===== src/rtl/tone_player_if.sv =====
// Command channel of the tone engine: one note request (half-period, duration)
// moved with a valid/ready handshake from the melody sequencer to the player.
interface tone_player_if #(
    parameter int DIV_W = 20,
    parameter int DUR_W = 12
) ();

    logic             cmd_valid;
    logic             cmd_ready;
    logic [DIV_W-1:0] cmd_half_period;
    logic [DUR_W-1:0] cmd_duration;

    modport master (
        output cmd_valid,
        output cmd_half_period,
        output cmd_duration,
        input  cmd_ready
    );

    modport slave (
        input  cmd_valid,
        input  cmd_half_period,
        input  cmd_duration,
        output cmd_ready
    );

endinterface : tone_player_if


===== src/rtl/tone_player.sv =====
// Programmable buzzer tone engine: plays one square-wave note (or rest) per
// command for a number of ticks, then a fixed silent gap; abortable via stop.
module tone_player #(
    parameter int TICK_CYC  = 50000,
    parameter int DIV_W     = 20,
    parameter int DUR_W     = 12,
    parameter int GAP_TICKS = 20
) (
    input  logic         clk,
    input  logic         rst,
    tone_player_if.slave cmd,
    input  logic         stop,
    output logic         bz,
    output logic         led,
    output logic         busy,
    output logic         done
);

    localparam int PRE_W = (TICK_CYC > 1) ? $clog2(TICK_CYC) : 1;
    localparam int GAP_W = (GAP_TICKS > 0) ? $clog2(GAP_TICKS + 1) : 1;

    localparam logic [PRE_W-1:0] PRE_LAST = PRE_W'(TICK_CYC - 1);
    localparam logic [GAP_W-1:0] GAP_INIT = GAP_W'(GAP_TICKS);
    localparam bit               HAS_GAP  = (GAP_TICKS != 0);

    typedef enum logic [1:0] {
        S_IDLE = 2'd0,
        S_PLAY = 2'd1,
        S_GAP  = 2'd2
    } state_e;

    state_e           state_q;
    logic [DIV_W-1:0] hp_q;
    logic [DIV_W-1:0] tone_q;
    logic [PRE_W-1:0] presc_q;
    logic [DUR_W-1:0] dur_q;
    logic [GAP_W-1:0] gap_q;
    logic             bz_q;
    logic             led_q;
    logic             busy_q;
    logic             done_q;

    logic tick;
    logic tone_wrap;

    assign tick      = (presc_q == PRE_LAST);
    assign tone_wrap = (tone_q == hp_q - DIV_W'(1));

    // NOTE: all state uses non-blocking assignments; where a register is
    // assigned twice in one branch (tone toggle, then end-of-note clear),
    // the later assignment deliberately wins.
    always_ff @(posedge clk or posedge rst) begin
        if (rst) begin
            state_q <= S_IDLE;
            hp_q    <= '0;
            tone_q  <= '0;
            presc_q <= '0;
            dur_q   <= '0;
            gap_q   <= '0;
            bz_q    <= 1'b0;
            led_q   <= 1'b0;
            busy_q  <= 1'b0;
            done_q  <= 1'b0;
        end else begin
            done_q <= 1'b0;

            if (stop && state_q != S_IDLE) begin
                // Abort outranks any tick or tone event in the same cycle.
                state_q <= S_IDLE;
                tone_q  <= '0;
                presc_q <= '0;
                bz_q    <= 1'b0;
                led_q   <= 1'b0;
                busy_q  <= 1'b0;
                done_q  <= 1'b1;
            end else begin
                case (state_q)
                    S_IDLE: begin
                        if (cmd.cmd_valid) begin
                            hp_q    <= cmd.cmd_half_period;
                            tone_q  <= '0;
                            presc_q <= '0;
                            bz_q    <= 1'b0;
                            if (cmd.cmd_duration != '0) begin
                                state_q <= S_PLAY;
                                dur_q   <= cmd.cmd_duration;
                                led_q   <= (cmd.cmd_half_period != '0);
                                busy_q  <= 1'b1;
                            end else if (HAS_GAP) begin
                                state_q <= S_GAP;
                                gap_q   <= GAP_INIT;
                                busy_q  <= 1'b1;
                            end else begin
                                done_q  <= 1'b1;
                            end
                        end
                    end

                    S_PLAY: begin
                        presc_q <= tick ? '0 : presc_q + PRE_W'(1);

                        if (hp_q != '0) begin
                            if (tone_wrap) begin
                                bz_q   <= ~bz_q;
                                tone_q <= '0;
                            end else begin
                                tone_q <= tone_q + DIV_W'(1);
                            end
                        end

                        if (tick) begin
                            dur_q <= dur_q - DUR_W'(1);
                            if (dur_q == DUR_W'(1)) begin
                                bz_q   <= 1'b0;
                                led_q  <= 1'b0;
                                tone_q <= '0;
                                if (HAS_GAP) begin
                                    state_q <= S_GAP;
                                    gap_q   <= GAP_INIT;
                                end else begin
                                    state_q <= S_IDLE;
                                    busy_q  <= 1'b0;
                                    done_q  <= 1'b1;
                                end
                            end
                        end
                    end

                    S_GAP: begin
                        presc_q <= tick ? '0 : presc_q + PRE_W'(1);
                        if (tick) begin
                            gap_q <= gap_q - GAP_W'(1);
                            if (gap_q == GAP_W'(1)) begin
                                state_q <= S_IDLE;
                                busy_q  <= 1'b0;
                                done_q  <= 1'b1;
                            end
                        end
                    end

                    default: begin
                        state_q <= S_IDLE;
                        busy_q  <= 1'b0;
                        bz_q    <= 1'b0;
                        led_q   <= 1'b0;
                    end
                endcase
            end
        end
    end

    assign cmd.cmd_ready = (state_q == S_IDLE);
    assign bz            = bz_q;
    assign led           = led_q;
    assign busy          = busy_q;
    assign done          = done_q;

endmodule : tone_player


===== src/flat_wrapper.sv =====
// flat-port wrapper written by rule: the top's interface ports become plain ports
module tone_player_flat 
#(
    parameter int TICK_CYC  = 50000,
    parameter int DIV_W     = 20,
    parameter int DUR_W     = 12,
    parameter int GAP_TICKS = 20
)
  (clk, rst, stop, bz, led, busy, done, cmd_cmd_valid, cmd_cmd_half_period, cmd_cmd_duration, cmd_cmd_ready);
  tone_player_if #(.DIV_W(DIV_W), .DUR_W(DUR_W)) cmd_i ();
  input  logic clk;
  input  logic rst;
  input  logic stop;
  output logic bz;
  output logic led;
  output logic busy;
  output logic done;
  input wire logic [$bits(cmd_i.cmd_valid)-1:0] cmd_cmd_valid;
  input wire logic [$bits(cmd_i.cmd_half_period)-1:0] cmd_cmd_half_period;
  input wire logic [$bits(cmd_i.cmd_duration)-1:0] cmd_cmd_duration;
  output wire logic [$bits(cmd_i.cmd_ready)-1:0] cmd_cmd_ready;
  assign cmd_i.cmd_valid = cmd_cmd_valid;
  assign cmd_i.cmd_half_period = cmd_cmd_half_period;
  assign cmd_i.cmd_duration = cmd_cmd_duration;
  assign cmd_cmd_ready = cmd_i.cmd_ready;
  tone_player #(.TICK_CYC(TICK_CYC), .DIV_W(DIV_W), .DUR_W(DUR_W), .GAP_TICKS(GAP_TICKS)) u_core (.clk(clk), .rst(rst), .cmd(cmd_i), .stop(stop), .bz(bz), .led(led), .busy(busy), .done(done));
endmodule

===== config.mk =====
export PLATFORM = ihp-sg13g2
export DESIGN_NAME = tone_player_flat
export DESIGN_NICKNAME = d
export VERILOG_FILES = /design/src/rtl/tone_player_if.sv /design/src/rtl/tone_player.sv /design/src/flat_wrapper.sv
export SDC_FILE = /design/constraint.sdc
export NUM_CORES = 1
export LEC_CHECK = 0
export ABC_CLOCK_PERIOD_IN_PS = 2000
export CAP_MARGIN = 10
export CELL_PAD_IN_SITES_DETAIL_PLACEMENT = 1
export CELL_PAD_IN_SITES_GLOBAL_PLACEMENT = 2
export CORE_MARGIN = 24
export CORE_UTILIZATION = 42
export CTS_CLUSTER_DIAMETER = 60
export DETAILED_ROUTE_END_ITERATION = 12
export DONT_BUFFER_PORTS = 1
export GPL_TIMING_DRIVEN = 0
export PLACE_DENSITY = 0.91
export SYNTH_ARGS = -nofsm -noshare
export SYNTH_HDL_FRONTEND = slang
export SYNTH_SLANG_ARGS = --single-unit
export TNS_END_PERCENT = 10

===== constraint.sdc =====
create_clock -name clk -period 2 [get_ports clk]
set_input_delay 0.1 -clock clk [delete_from_list [all_inputs] [get_ports clk]]
set_output_delay 0.1 -clock clk [all_outputs]
set_load 0.03 [all_outputs]

Word level (Yosys, flattened, before mapping)
Index checks and enable logic that the tools add are counted.
{"block": "totals", "regBits": 79, "output_inout_bits": 5, "in_bits": 36}
{"block": "op_classes", "n_bitwise": 2, "n_reduce_logical": 20, "n_addsub": 5, "n_mux": 51, "n_eq_ne": 20}
{"operator": "20-bit two-way mux", "count": 6}
{"operator": "16-bit two-way mux", "count": 3}
{"operator": "20-bit one-hot mux with 2 select lines", "count": 1}
{"operator": "20-bit nonzero test", "count": 2}
{"operator": "12-bit two-way mux", "count": 3}
{"operator": "16-bit one-hot mux with 2 select lines", "count": 1}
{"operator": "5-bit two-way mux", "count": 5}
{"operator": "12-bit one-hot mux with 2 select lines", "count": 1}
{"operator": "20-bit by 1-bit adder with 20-bit output, second input constant", "count": 1}
{"operator": "20-bit == test", "count": 1}
{"operator": "20-bit by 1-bit subtractor with 20-bit output, second input constant", "count": 1}
{"operator": "1-bit two-way mux", "count": 19}
{"operator": "16-bit by 1-bit adder with 16-bit output, second input constant", "count": 1}
{"operator": "16-bit == test, second input constant", "count": 1}
{"operator": "3-bit by 1-bit inequality test with 1-bit output, second input constant", "count": 5}
{"operator": "5-bit one-hot mux with 3 select lines", "count": 1}
{"operator": "5-bit AND reduction", "count": 3}
{"operator": "2-bit two-way mux", "count": 7}
{"operator": "12-bit by 1-bit == test with 1-bit output, second input constant", "count": 1}
{"operator": "2-bit by 1-bit inequality test with 1-bit output, second input constant", "count": 6}
{"operator": "12-bit nonzero test", "count": 1}
{"operator": "12-bit by 1-bit subtractor with 12-bit output, second input constant", "count": 1}
{"operator": "1-bit one-hot mux with 3 select lines", "count": 3}
{"operator": "3-bit nonzero test", "count": 3}
{"operator": "16 further kinds", "count": 21}

Logic depth before layout (Yosys ltp)
Gate-level depths: netlist of the first run.
{"block": "depth", "depth_word": 8, "depth_mapped": 11, "ltp_nobuf": 8}

Worst setup path after synthesis of the first run
OpenSTA, ideal clock, no wires.
{"block": "synth_path", "kind": "flip-flop to flip-flop", "from": "register u_core.hp_q[0]", "to": "register u_core.tone_q[4]", "required_time_ps": 1880, "stages_incl_launch_ff": 11, "synth_period_minus_slack_ps": 1589, "path_slack_ps": 411, "path_buffers": 2, "setup_time_ps": 120, "arrival_time_ps": 1469, "path_cell_list": "dfrbpq_1 or4_1 or4_1 buf_4 nor2_1 xnor2_1 and4_1 nand4_1 a21oi_2 buf_8 nor2_1"}
{"block": "synth_via", "elab_chain_cells": 8}
{"element": "start, declared", "line": "tone_player.sv:33", "rtl": "logic [DIV_W-1:0] hp_q;"}
{"element": "start signal, assigned", "line": "tone_player.sv:80", "rtl": "hp_q <= cmd.cmd_half_period;"}
{"element": "20-bit by 1-bit subtractor with 20-bit output", "line": "tone_player.sv:47", "rtl": "assign tone_wrap = (tone_q == hp_q - DIV_W'(1));"}
{"element": "20-bit == test", "line": "tone_player.sv:47"}
{"element": "20-bit two-way mux", "line": "tone_player.sv:103", "rtl": "if (tone_wrap) begin"}
{"element": "20-bit two-way mux (*)", "line": "tone_player.sv:102", "rtl": "if (hp_q != '0) begin"}
{"element": "20-bit two-way mux", "line": "tone_player.sv:113", "rtl": "if (dur_q == DUR_W'(1)) begin"}
{"element": "20-bit two-way mux (*)", "line": "tone_player.sv:111", "rtl": "if (tick) begin"}
{"element": "20-bit one-hot mux with 2 select lines (*)", "line": "tone_player.sv:77", "rtl": "case (state_q)"}
{"element": "20-bit two-way mux (*)", "line": "tone_player.sv:67", "rtl": "if (stop && state_q != S_IDLE) begin"}
{"element": "end signal, assigned", "line": "tone_player.sv:107", "rtl": "tone_q <= tone_q + DIV_W'(1);"}
{"element": "end, declared", "line": "tone_player.sv:34", "rtl": "logic [DIV_W-1:0] tone_q;"}
Mark *: on every way between the ends. The rest lies on a longest branch, timed or not.
A chain may end at the register's enable or synchronous reset.

Worst setup path after layout of the first run
{"block": "layout_path", "from": "register u_core.hp_q[1]", "to": "register u_core.tone_q[7]"}
The elaborated chain is that of the path after synthesis.

==> results of run 1 <==
how the worst max path moves through the flow:
| stage | endpoint | slack (ns) |
|---|---|---|
| CTS | u_core.tone_q[7]$_DFFE_PP0P_ | 0.005 |
| global route | u_core.tone_q[10]$_DFFE_PP0P_ | -0.01 |
| detailed placement | u_core.tone_q[17]$_DFFE_PP0P_ | -0.07 |
| finish | u_core.tone_q[7]$_DFFE_PP0P_ | 0.12 |
| floorplan | u_core.busy$_DFFE_PP0P_ | 0.32 |
| global placement | u_core.dur_q[2]$_DFFE_PP0P_ | -0.21 |
worst max-delay path: cells and delay by family, from the launching register on:
family / cells / cell delay, ns
AO/OA/AOI/OAI: 1 / 0.11
XOR/XNOR: 1 / 0.12
buffers and inverters: 4 / 0.42
flip-flops: 1 / 0.23
AND/OR/NAND/NOR: 6 / 0.88
final cells by class:
cell class / instances / area (sq um)
fillers: 1332 / 9930
multi-input cells: 403 / 4220
flip-flops and latches: 79 / 3870
clock buffers: 17 / 749
repair buffers: 61 / 711
plain buffers: 35 / 325
inverters: 22 / 120
clock inverters: 1 / 5.44
routing by layer:
metal / vias up / GRT usage (%)
Metal1: 2078 / -
Metal2: 1889 / 18.4
Metal3: 43 / 10.3
Metal4: 0 / 0
Metal5: - / 0
synthesized netlist by cell type, types with 15 or more instances:
cell type / number
a21oi_1: 19
buf_1: 24
dfrbpq_1: 79
inv_1: 22
mux2_1: 26
nand2_1: 43
nand2b_1: 15
nand3_1: 19
nor2_1: 58
nor2b_1: 16
nor3_1: 19
nor4_1: 18
o21ai_1: 50
xnor2_1: 26
xor2_1: 19
registers in the layout, indices dropped and copies added, names as in the netlist:
register	count
u_core.bz	1
u_core.done	1
u_core.gap_q	5
u_core.busy	1
u_core.tone_q	20
u_core.dur_q	12
u_core.led	1
u_core.state_q	2
u_core.presc_q	16
u_core.hp_q	20
placed cells by master (no fill, tap or decap), drive strengths merged:
| cell | n |
|---|---|
| or2 | 7 |
| or4 | 5 |
| mux2 | 26 |
| or3 | 4 |
| nand2 | 43 |
| xnor2 | 26 |
| a22oi | 7 |
| nor4 | 20 |
| dfrbpq | 79 |
| inv | 23 |
| dlygate4sd3 | 29 |
| and3 | 8 |
| nor2 | 58 |
| a221oi | 3 |
| a21oi | 21 |
| and4 | 3 |
| o21ai | 50 |
| xor2 | 19 |
| nand3b | 10 |
| nor3 | 20 |
| nand4 | 11 |
| a21o | 6 |
| and2 | 6 |
| nor2b | 16 |
| nand2b | 15 |
| nand3 | 19 |
| buf | 84 |
power by group:
part           switching [mW]  internal, mW  total [mW]
registers               0.147          2.42        2.56
logic                   0.333         0.330       0.663
clock network           0.509          1.20        1.71
total                   0.989          3.94        4.93
timing repair:
| item | 4_1_cts | 5_1_grt |
|---|---|---|
| hold buffers | 29 | 0 |
| setup buffers | 2 | 3 |
| endpoints found under the hold margin | 29 | 0 |
| gates resized for setup | 1 | 2 |
| setup endpoints to repair | 16 | 16 |
| pin swaps | 1 | 2 |
through the flow:
step | setup TNS (ns) | std cells | setup slack [ns]
floorplan | 0 | 539 | 0.321
global placement | -15.10 | 539 | -0.208
detailed placement | -0.954 | 566 | -0.0706
CTS | 0 | 615 | 0.00493
global route | -0.0426 | 618 | -0.0141
finish | 0 | 618 | 0.119
kinds of logic after synthesis:
family                    synth area share, %
DFF                                      45.3
muxes                                    5.53
xor gates and xnor gates                 7.65
and+or+nand+nor                          26.3
buffers and inverters                    5.21
AOI/OAI and AO/OA                        9.96
==> run_results.csv, run 1 <==
group,metric,value,unit
floorplanning,start_util,42.8,%
critical_path,critPathKind,"reg -> reg",
finish,final_cell_area,10000,sq um
run_status,violations,"fanout limit",
power_and_ir_drop,p_per_area,493,nW/um^2
timing,tightest_slew,0.288,ns
finish,post-route-util,50.2,%
synth,synth_area_leaders,"dfrbpq_1 45%, mux2_1 5.5%, o21ai_1 5.3%",
synth,yosysTopAreaCell,"dfrbpq_1",
timing,slew_headroom,88.5,%
synth,synth-seq-cells,79,
route,avgRoutedWirePerCell,28.9,um
synth,yosysWarnings,1,
min_path,worstHoldEndpoint,"u_core.dur_q[0]$_DFFE_PP0P_",
critical_path,crit_start,"u_core.hp_q[1]$_DFFE_PP0P_",
min_path,min_from,"cmd_cmd_duration[0]",
grt,grt_use_total,6.96,%
critical_path,r2r_setup_slack,0.12,ns
power_and_ir_drop,p_total,4.93,mW
timing,drv_fanout,1,
grt,grt_pass1_vias,4287,
route,first_pass_iters,4,
synth,syn_nets,575,
route,drt-initial-drc-count,224,
synth,yosys.area.top_type_share,45.3,%
critical_path,crit_slowest_cell,"or4_1",
timing,timing.final.crit_share,94.0,%
floorplanning,nWellTaps,0,
synth,mappedNetlistArea,8540,sq um
synth,synth_cells,539,
finish,n_antenna_cell,0,
placed_design,gp_congestion,0.483,
clock_tree,cts.sinks,79,
route,wl_metal4,240,um
min_path,whs_path_depth,4,
timing,drv_slew,0,
floorplanning,die_w,191,um
route,wl_metal3,7370,um
power_and_ir_drop,peakVddDrop,0.00389,V
critical_path,cp_slowest_stage_delay,0.25,ns
floorplanning,die_area,36300,sq um
clock_tree,clock-root-buffer,"buf_8",
critical_path,crit_path_start_kind,"flip-flop",
critical_path,crit_required,2.17,ns
critical_path,critical_path.most_common_cell,"buf_2",
finish,nNetsFinal,655,
route,viasPerCell,6.49,
synth,synth_seq_area_share,45.3,%
timing,fin_worst_skew,0.00556,ns
clock_tree,cts_inserted_buffers,17,
route,wirelength_metal2,10200,um
route,postRouteAntennaNets,0,
route,drt_wl_total,17800,um
critical_path,reg2reg_depth,12,
critical_path,regToRegEndpoint,"u_core.tone_q[7]$_DFFE_PP0P_",
timing,fmax,532,MHz
synth,synth_flop_cell,"dfrbpq_1",
route,via_count,4010,
finish,layout-area-overhead-vs-synth,17.2,%
job,max-cap-violations,0,
grt,grt_max_degree,17,
clock_tree,clkLatencyLatePin,0.30,ns
clock_tree,cts_tree,"built",
min_path,min_path_type,"in -> reg",
critical_path,cp_max_fo,8,
timing,fin_crit,1.88,ns
clock_tree,htreeDepth,4,
route,maxUsedRoutingLayer,"Metal4",
synth,synth_cell_types,32,
placed_design,numPortBuffers,0,
run_status,status,"complete, but fails checks",
critical_path,r2r_start,"u_core.hp_q[1]$_DFFE_PP0P_",
floorplanning,die_y,191,um
grt,antenna_found_initial,0,
finish,drive_above_1_share,5.99,%
grt,grt_pass1_wl,29000,um
route,drc,0,
floorplanning,fp-row-count,37,
synth,synth_area_per_cell,15.8,sq um
timing,setup_viol,0,
critical_path,crit_chain,"or4_1 -> buf_1 -> or3_1 -> xnor2_1 -> nor4_1 -> and4_1 -> nand4_1 -> buf_2 -> a21oi_2 -> buf_8 -> buf_2 -> nor2_1",
critical_path,worst_setup_path_end_kind,"flip-flop",
timing,hold_viol,0,
placed_design,hpwl,13500,um
timing,hold_ws,0.0238,ns
clock_tree,clkTransAtPathRegs,0.03,ns
power_and_ir_drop,leakagePower,624,nW
floorplanning,ios,41,
placed_design,place_area,8730,sq um
grt,globalRoute.totalOverflow,0,
clock_tree,clk_path_buf_depth,2,
critical_path,crit_arrival,2.06,ns
floorplanning,core,19900,sq um
No activity file was read; power rests on OpenSTA's default activity.
==> run 2, diff against run 1 <==
--- a/config.mk
+++ b/config.mk
@@ -5,12 +5,13 @@
 export SDC_FILE = /design/constraint.sdc
 export NUM_CORES = 1
 export LEC_CHECK = 0
+export ABC_AREA = 1
 export ABC_CLOCK_PERIOD_IN_PS = 2000
 export CAP_MARGIN = 10
 export CELL_PAD_IN_SITES_DETAIL_PLACEMENT = 1
 export CELL_PAD_IN_SITES_GLOBAL_PLACEMENT = 2
 export CORE_MARGIN = 24
-export CORE_UTILIZATION = 42
+export CORE_UTILIZATION = 40
 export CTS_CLUSTER_DIAMETER = 60
 export DETAILED_ROUTE_END_ITERATION = 12
 export DONT_BUFFER_PORTS = 1
==> run 2 against run 1 <==
The flow finishes with violations (fanout limit, setup timing). Critical path depth up 9. Sequential share of layout area fell by 0.43 points. Clock power hardly changed. Largest power group unchanged. Wire length up 7.3%. Final area rose by 1.2%. Die area is 0.68% higher. Combinational power grew to 2.6 times the previous value. Maximum frequency fell by 20%. Count of clock-buffer cells in the layout is the same. Worst hold slack got worse by 0.0025 ns. Critical path type unchanged.
==> run_results.csv, run 2 <==
group,metric,value,unit
synth,synth_cell_types,29,
floorplanning,nWellTaps,0,
floorplanning,core,20000,sq um
synth,synth_flop_cell,"dfrbpq_1",
power_and_ir_drop,p_comb_share,26.6,%
clock_tree,cts_inserted_buffers,17,
critical_path,critPathKind,"reg -> reg",
floorplanning,ios,41,
synth,synth-seq-cells,79,
route,wl_metal4,504,um
grt,grt_max_degree,17,
route,drt-initial-drc-count,256,
route,avgRoutedWirePerCell,27.8,um
timing,rsz0062_at_grt,"yes",
power_and_ir_drop,peakVddDrop,0.00718,V
timing,fin_crit,2.36,ns
timing,tightest_slew,0.342,ns
synth,synth_seq_area_share,47.2,%
synth,syn_nets,617,
route,viasPerCell,6.27,
floorplanning,fp-row-count,37,
finish,mostFrequentLayoutCell,"inv_1",
synth,yosysWarnings,1,
grt,globalRoute.totalOverflow,0,
placed_design,dpl.cell_count,607,
timing,finalSetupTns,-6.37,ns
route,drt_wl_total,19100,um
timing,slew_headroom,86.4,%
timing,drv_fanout,1,
synth,synth_most_common_cell,"inv_1",
clock_tree,cts.sinks,79,
placed_design,place_area,8400,sq um
power_and_ir_drop,internal-power,4.63,mW
power_and_ir_drop,p_per_area,635,nW/um^2
placed_design,dp_slack,-0.981,ns
grt,grt_pass1_vias,4545,
route,postRouteAntennaNets,0,
finish,instances_no_fill,688,
route,first_pass_iters,4,
clock_tree,clk_path_buf_depth,2,
finish,layout_common_cells,"93 x inv_1, 77 x dfrbpq_1, 67 x nand2_1, 64 x o21ai_1, 63 x nor2_1",
placed_design,gp_congestion,0.488,
finish,post-route-util,50.6,%
power_and_ir_drop,switching_share,28.1,%
power_and_ir_drop,p_total,6.43,mW
timing,timing.final.crit_share,118,%
finish,drive_above_1_share,9.88,%
grt,grt_use_total,7.24,%
floorplanning,die_area,36600,sq um
run_status,violations,"fanout limit, setup timing",
finish,n_antenna_cell,0,
clock_tree,clock-root-buffer,"buf_8",
finish,final_cell_area,10100,sq um
critical_path,cp_max_fo,8,
synth,mappedNetlistArea,8210,sq um
floorplanning,die_y,191,um
power_and_ir_drop,leakagePower,610,nW
critical_path,crit_arrival,2.52,ns
synth,yosysTopAreaCell,"dfrbpq_1",
finish,layout-area-overhead-vs-synth,23.3,%
critical_path,crit_required,2.16,ns
timing,setup_slack,-0.359,ns
timing,hold_viol,0,
timing,fmax,424,MHz
timing,drv_slew,0,
run_status,status,"complete, but fails checks",
route,via_count,4314,
synth,synth_area_per_cell,14.1,sq um
finish,reg.largest.list,"u_core.hp_q: 20 flops, u_core.tone_q: 20 flops, u_core.presc_q: 16 flops",
route,drc,0,
route,wl_metal3,7210,um
floorplanning,start_util,41.0,%
placed_design,hpwl,13500,um
synth,synth_cells,581,
finish,fillers,1393,
critical_path,worst_setup_path_end_kind,"flip-flop",
grt,antenna_found_initial,0,
finish,nNetsFinal,725,
clock_tree,cts_tree,"built",
power_and_ir_drop,p_seq_share,46.7,%
min_path,min_path_type,"in -> reg",
timing,setup_viol,21,
clock_tree,htreeDepth,4,
route,wirelength_metal2,11400,um
power_and_ir_drop,p_clk_share,26.6,%
placed_design,numPortBuffers,0,
floorplanning,die_w,191,um
synth,synth_area_leaders,"dfrbpq_1 47%, o21ai_1 7.1%, inv_1 6.4%",
job,max-cap-violations,0,
synth,yosys.area.top_type_share,47.2,%
synth,synthTopCellsByCount,"96 x inv_1, 79 x dfrbpq_1, 71 x nand2_1, 69 x nor2_1, 64 x o21ai_1",
clock_tree,clkLatencyLatePin,0.30,ns
clock_tree,clkTransAtPathRegs,0.03,ns
grt,grt_pass1_wl,30400,um
timing,fin_worst_skew,0.0187,ns
critical_path,crit_path_start_kind,"flip-flop",
timing,hold_ws,0.0213,ns
power_and_ir_drop,switching_power,1.81,mW
run 2: cell types whose count changed after synthesis, sizes merged, moves of 16 or more:
cell   previous run  this run
a21oi            21        42
nand2            43        78
inv              22       100
mux2             26         8
xor2             19         3
buf              35        13
run 2: path summary, 6_finish.rpt:
path                                                       to                          start  slack [ns]  cells after the start
min in group asynchronous         u_core.gap_q[2]$_DFFE_PP0P_                            rst        0.22                      3
worst max register to register   u_core.tone_q[3]$_DFFE_PP0P_     u_core.hp_q[1]$_DFFE_PP0P_       -0.36                     21
worst min register to register  u_core.tone_q[10]$_DFFE_PP0P_  u_core.tone_q[10]$_DFFE_PP0P_        0.29                      2
max in group asynchronous         u_core.dur_q[9]$_DFFE_PP0P_                            rst        1.27                      5
worst min-delay path              u_core.dur_q[0]$_DFFE_PP0P_            cmd_cmd_duration[0]        0.02                      4
worst max-delay path             u_core.tone_q[3]$_DFFE_PP0P_     u_core.hp_q[1]$_DFFE_PP0P_       -0.36                     21
run 2: what timing repair did:
action / in CTS / in global routing
endpoints found under the setup margin: 37 / 40
resized for setup: 18 / 16
pin swaps: 11 / 15
setup buffers: 23 / 7
hold buffers: 32 / 1
hold endpoints to repair: 32 / 1
run 2: layer usage:
metal / part of all wire (%) / global-route usage (%)
Metal4: 2.6 / 0.184
Metal5: 0 / 0
Metal2: 60 / 20.2
Metal3: 38 / 9.85
run 2: power groups by stage:
| stage | registers (mW) | logic, mW | clock network [mW] |
|---|---|---|---|
| global route | 3.04 | 1.92 | 1.80 |
| finish | 3.00 | 1.71 | 1.71 |
| global placement | 3.01 | 1.34 | 0 |
| detailed placement | 3.01 | 1.46 | 0 |
| floorplan | 2.94 | 1.08 | 0 |
| CTS | 2.99 | 1.66 | 1.74 |
run 2: area by class of cell:
type                            instances  area (sq um)  area share, %
Inverter                              100           570           5.63
Sequential cell                        79          3870           38.3
Buffer                                 13           149           1.47
Clock buffer                           17           749           7.40
Timing Repair Buffer                   89          1050           10.4
Clock inverter                          1          5.44         0.0538
Multi-Input combinational cell        389          3720           36.8
run 2: logic make-up after synthesis:
group | after synthesis | share of synthesized area (%)
AOI/OAI and AO/OA | 114 | 12.9
xor gates and xnor gates | 31 | 5.48
and+or+nand+nor | 236 | 24.3
DFF | 79 | 47.2
muxes | 8 | 1.77
buffers and inverters | 113 | 8.38
run 2: critical path: stages (launching register included):
cell	delay (ns)
dfrbpq_2	0.19
nor2_2	0.07
nand3_1	0.13
nor3_2	0.12
nand3_1	0.09
buf_4	0.10
nor3_2	0.12
nand3_1	0.11
buf_4	0.11
nor3_2	0.12
buf_2	0.12
xnor2_1	0.11
xor2_1	0.10
nor4_2	0.17
nand2_2	0.09
nand2_2	0.09
inv_8	0.04
buf_16	0.07
buf_16	0.07
buf_16	0.07
nand3_1	0.05
o21ai_1	0.07
==> run 3, diff against run 2 <==
--- a/config.mk
+++ b/config.mk
@@ -15,7 +15,6 @@
 export CTS_CLUSTER_DIAMETER = 60
 export DETAILED_ROUTE_END_ITERATION = 12
 export DONT_BUFFER_PORTS = 1
-export GPL_TIMING_DRIVEN = 0
 export PLACE_DENSITY = 0.91
 export SYNTH_ARGS = -nofsm -noshare
 export SYNTH_HDL_FRONTEND = slang
==> run 3 against run 2 <==
The flow still finishes with violations (fanout limit, setup timing). First-iteration DRC count up 2.3%. Register-to-register slack better by 0.13 ns. Sequential share of layout area up 0.62 points. Critical path type unchanged. Flip-flop and latch count unchanged. Worst hold slack worse by 0.0052 ns. Power down 2.1%. Critical path depth down 1.
==> run_results.csv, run 3 (same netlist as run 2, synthesis figures left out) <==
group,metric,value,unit
route,postRouteAntennaNets,0,
finish,fillers,1419,
critical_path,worst_setup_path_end_kind,"flip-flop",
power_and_ir_drop,switching_share,27.8,%
floorplanning,nWellTaps,0,
power_and_ir_drop,internal-power,4.55,mW
route,first_pass_iters,4,
timing,finalSetupTns,-3.76,ns
route,drt-initial-drc-count,262,
run_status,violations,"fanout limit, setup timing",
finish,final_cell_area,9960,sq um
critical_path,cp_max_fo,7,
clock_tree,clkLatencyLatePin,0.31,ns
finish,multi_input_area,3730,sq um
finish,n_antenna_cell,0,
critical_path,crit_required,2.18,ns
power_and_ir_drop,p_per_area,633,nW/um^2
clock_tree,clock-root-buffer,"buf_8",
run_status,status,"complete, but fails checks",
power_and_ir_drop,switching_power,1.75,mW
timing,hold_viol,0,
grt,grt_max_degree,17,
route,maxUsedRoutingLayer,"Metal4",
floorplanning,die_y,191,um
placed_design,numPortBuffers,0,
route,wl_metal3,6770,um
timing,hold_ws,0.0162,ns
route,avgRoutedWirePerCell,26.5,um
route,via_count,4241,
finish,layout_common_cells,"96 x inv_1, 78 x dfrbpq_1, 68 x nand2_1, 65 x nor2_1, 64 x o21ai_1",
timing,timing.final.crit_share,111,%
grt,grt_pass1_vias,4481,
timing,fin_worst_skew,0.0200,ns
critical_path,crit_chain,"nor2_2 -> nand3_1 -> nor3_2 -> nand3_1 -> buf_4 -> nor3_2 -> nand3_1 -> buf_1 -> nor3_2 -> inv_2 -> nand2_1 -> xnor2_1 -> nand3_1 -> nor4_2 -> nand2_2 -> nand2_2 -> inv_8 -> buf_2 -> a21oi_2 -> a21oi_2",
route,wl_metal4,657,um
critical_path,critical_path.most_common_cell,"nand3_1",
job,max-cap-violations,0,
critical_path,critPathKind,"reg -> reg",
timing,setup_viol,21,
timing,drv_fanout,1,
floorplanning,ios,41,
clock_tree,clk_path_buf_depth,2,
timing,slew_headroom,87.3,%
finish,nNetsFinal,723,
timing,rsz0062_at_grt,"yes",
placed_design,dp_slack,-0.183,ns
clock_tree,cts_inserted_buffers,17,
floorplanning,die_area,36600,sq um
timing,fmax,449,MHz
power_and_ir_drop,leakagePower,612,nW
route,drt_wl_total,18200,um
critical_path,cp_slowest_stage_delay,0.18,ns
power_and_ir_drop,p_comb_share,25.1,%
route,wirelength_metal2,10800,um
timing,drv_slew,0,
floorplanning,start_util,41.0,%
clock_tree,clkTransAtPathRegs,0.03,ns
floorplanning,fp-row-count,37,
finish,drive_above_1_share,8.75,%
critical_path,crit_slowest_cell,"dfrbpq_1",
finish,mostFrequentLayoutCell,"inv_1",
placed_design,gp_congestion,0.486,
route,viasPerCell,6.18,
clock_tree,cts.sinks,79,
power_and_ir_drop,p_seq_share,47.5,%
timing,setup_slack,-0.226,ns
grt,grt_pass1_wl,29200,um
grt,grt_use_total,6.91,%
finish,reg.largest.list,"u_core.hp_q: 20 flops, u_core.tone_q: 20 flops, u_core.presc_q: 16 flops",
finish,layout-area-overhead-vs-synth,21.3,%
critical_path,crit_arrival,2.41,ns
placed_design,hpwl,13600,um
grt,antenna_found_initial,0,
power_and_ir_drop,peakVddDrop,0.00730,V
power_and_ir_drop,p_clk_share,27.4,%
floorplanning,core,20000,sq um
placed_design,place_area,8550,sq um
critical_path,crit_path_start_kind,"flip-flop",
timing,fin_crit,2.23,ns
min_path,min_path_type,"in -> reg",
route,drc,0,
timing,tightest_slew,0.318,ns
clock_tree,cts_tree,"built",
finish,register_area,3870,sq um
clock_tree,htreeDepth,4,
floorplanning,die_w,191,um
grt,globalRoute.totalOverflow,0,
==> run 3: routing by layer <==
layer,track usage [%],vias up
Metal3,9.47,81
Metal4,0.232,0
Metal5,0,-
Metal1,-,2169
Metal2,19.1,1991
==> run 3: worst max-delay path, delay by kind of cell, from the launching register on <==
family                    cells  cell delay, ns
AOI/OAI and AO/OA             2            0.16
and+or+nand+nor              12            1.27
buffers and inverters         5            0.39
xor gates and xnor gates      1            0.10
DFF                           1            0.18
==> run 3: worst paths after layout <==
| kind | start | to | slack [ns] | depth (start not counted) |
|---|---|---|---|---|
| setup / recovery | u_core.hp_q[0]$_DFFE_PP0P_ | u_core.tone_q[11]$_DFFE_PP0P_ | -0.23 | 20 |
| hold / removal | cmd_cmd_duration[6] | u_core.dur_q[6]$_DFFE_PP0P_ | 0.02 | 4 |
| setup reg to reg | u_core.hp_q[0]$_DFFE_PP0P_ | u_core.tone_q[11]$_DFFE_PP0P_ | -0.23 | 20 |
| hold reg to reg | u_core.tone_q[10]$_DFFE_PP0P_ | u_core.tone_q[10]$_DFFE_PP0P_ | 0.29 | 2 |
| max in group asynchronous | rst | u_core.dur_q[4]$_DFFE_PP0P_ | 1.29 | 4 |
| min in group asynchronous | rst | u_core.tone_q[15]$_DFFE_PP0P_ | 0.07 | 1 |
==> run 3: final cells by class <==
cell class / instances / share of cell area, %
clock inverters: 1 / 0.0547
repair buffers: 100 / 10.4
flip-flops and latches: 79 / 38.9
multi-input cells: 389 / 37.5
inverters: 100 / 5.67
clock buffers: 17 / 7.53
==> run 3: what timing repair did <==
action,CTS,global route
setup buffers,5,3
pin swaps,2,8
setup endpoints to repair,21,23
hold endpoints to repair,31,0
cloned,0,0
resized for setup,10,9
hold buffers,31,0
==> run 3: power by group through the flow <==
stage               combinational, mW  clock, mW  sequential [mW]
floorplan                        1.08          0             2.94
global placement                 1.43          0             2.98
detailed placement               1.50          0             3.00
CTS                              1.57       1.74             2.99
global route                     1.79       1.82             3.04
finish                           1.58       1.72             2.99
==> run 3: through the flow <==
step / power (mW) / std cells / utilization [%]
2_1_floorplan: 4.02 / 581 / -
3_3_place_gp: 4.41 / 629 / 42.7
3_5_place_dp: 4.50 / 629 / 42.7
4_1_cts: 6.30 / 683 / 49.4
5_1_grt: 6.64 / 686 / 49.8
6_report: 6.30 / 686 / 49.8
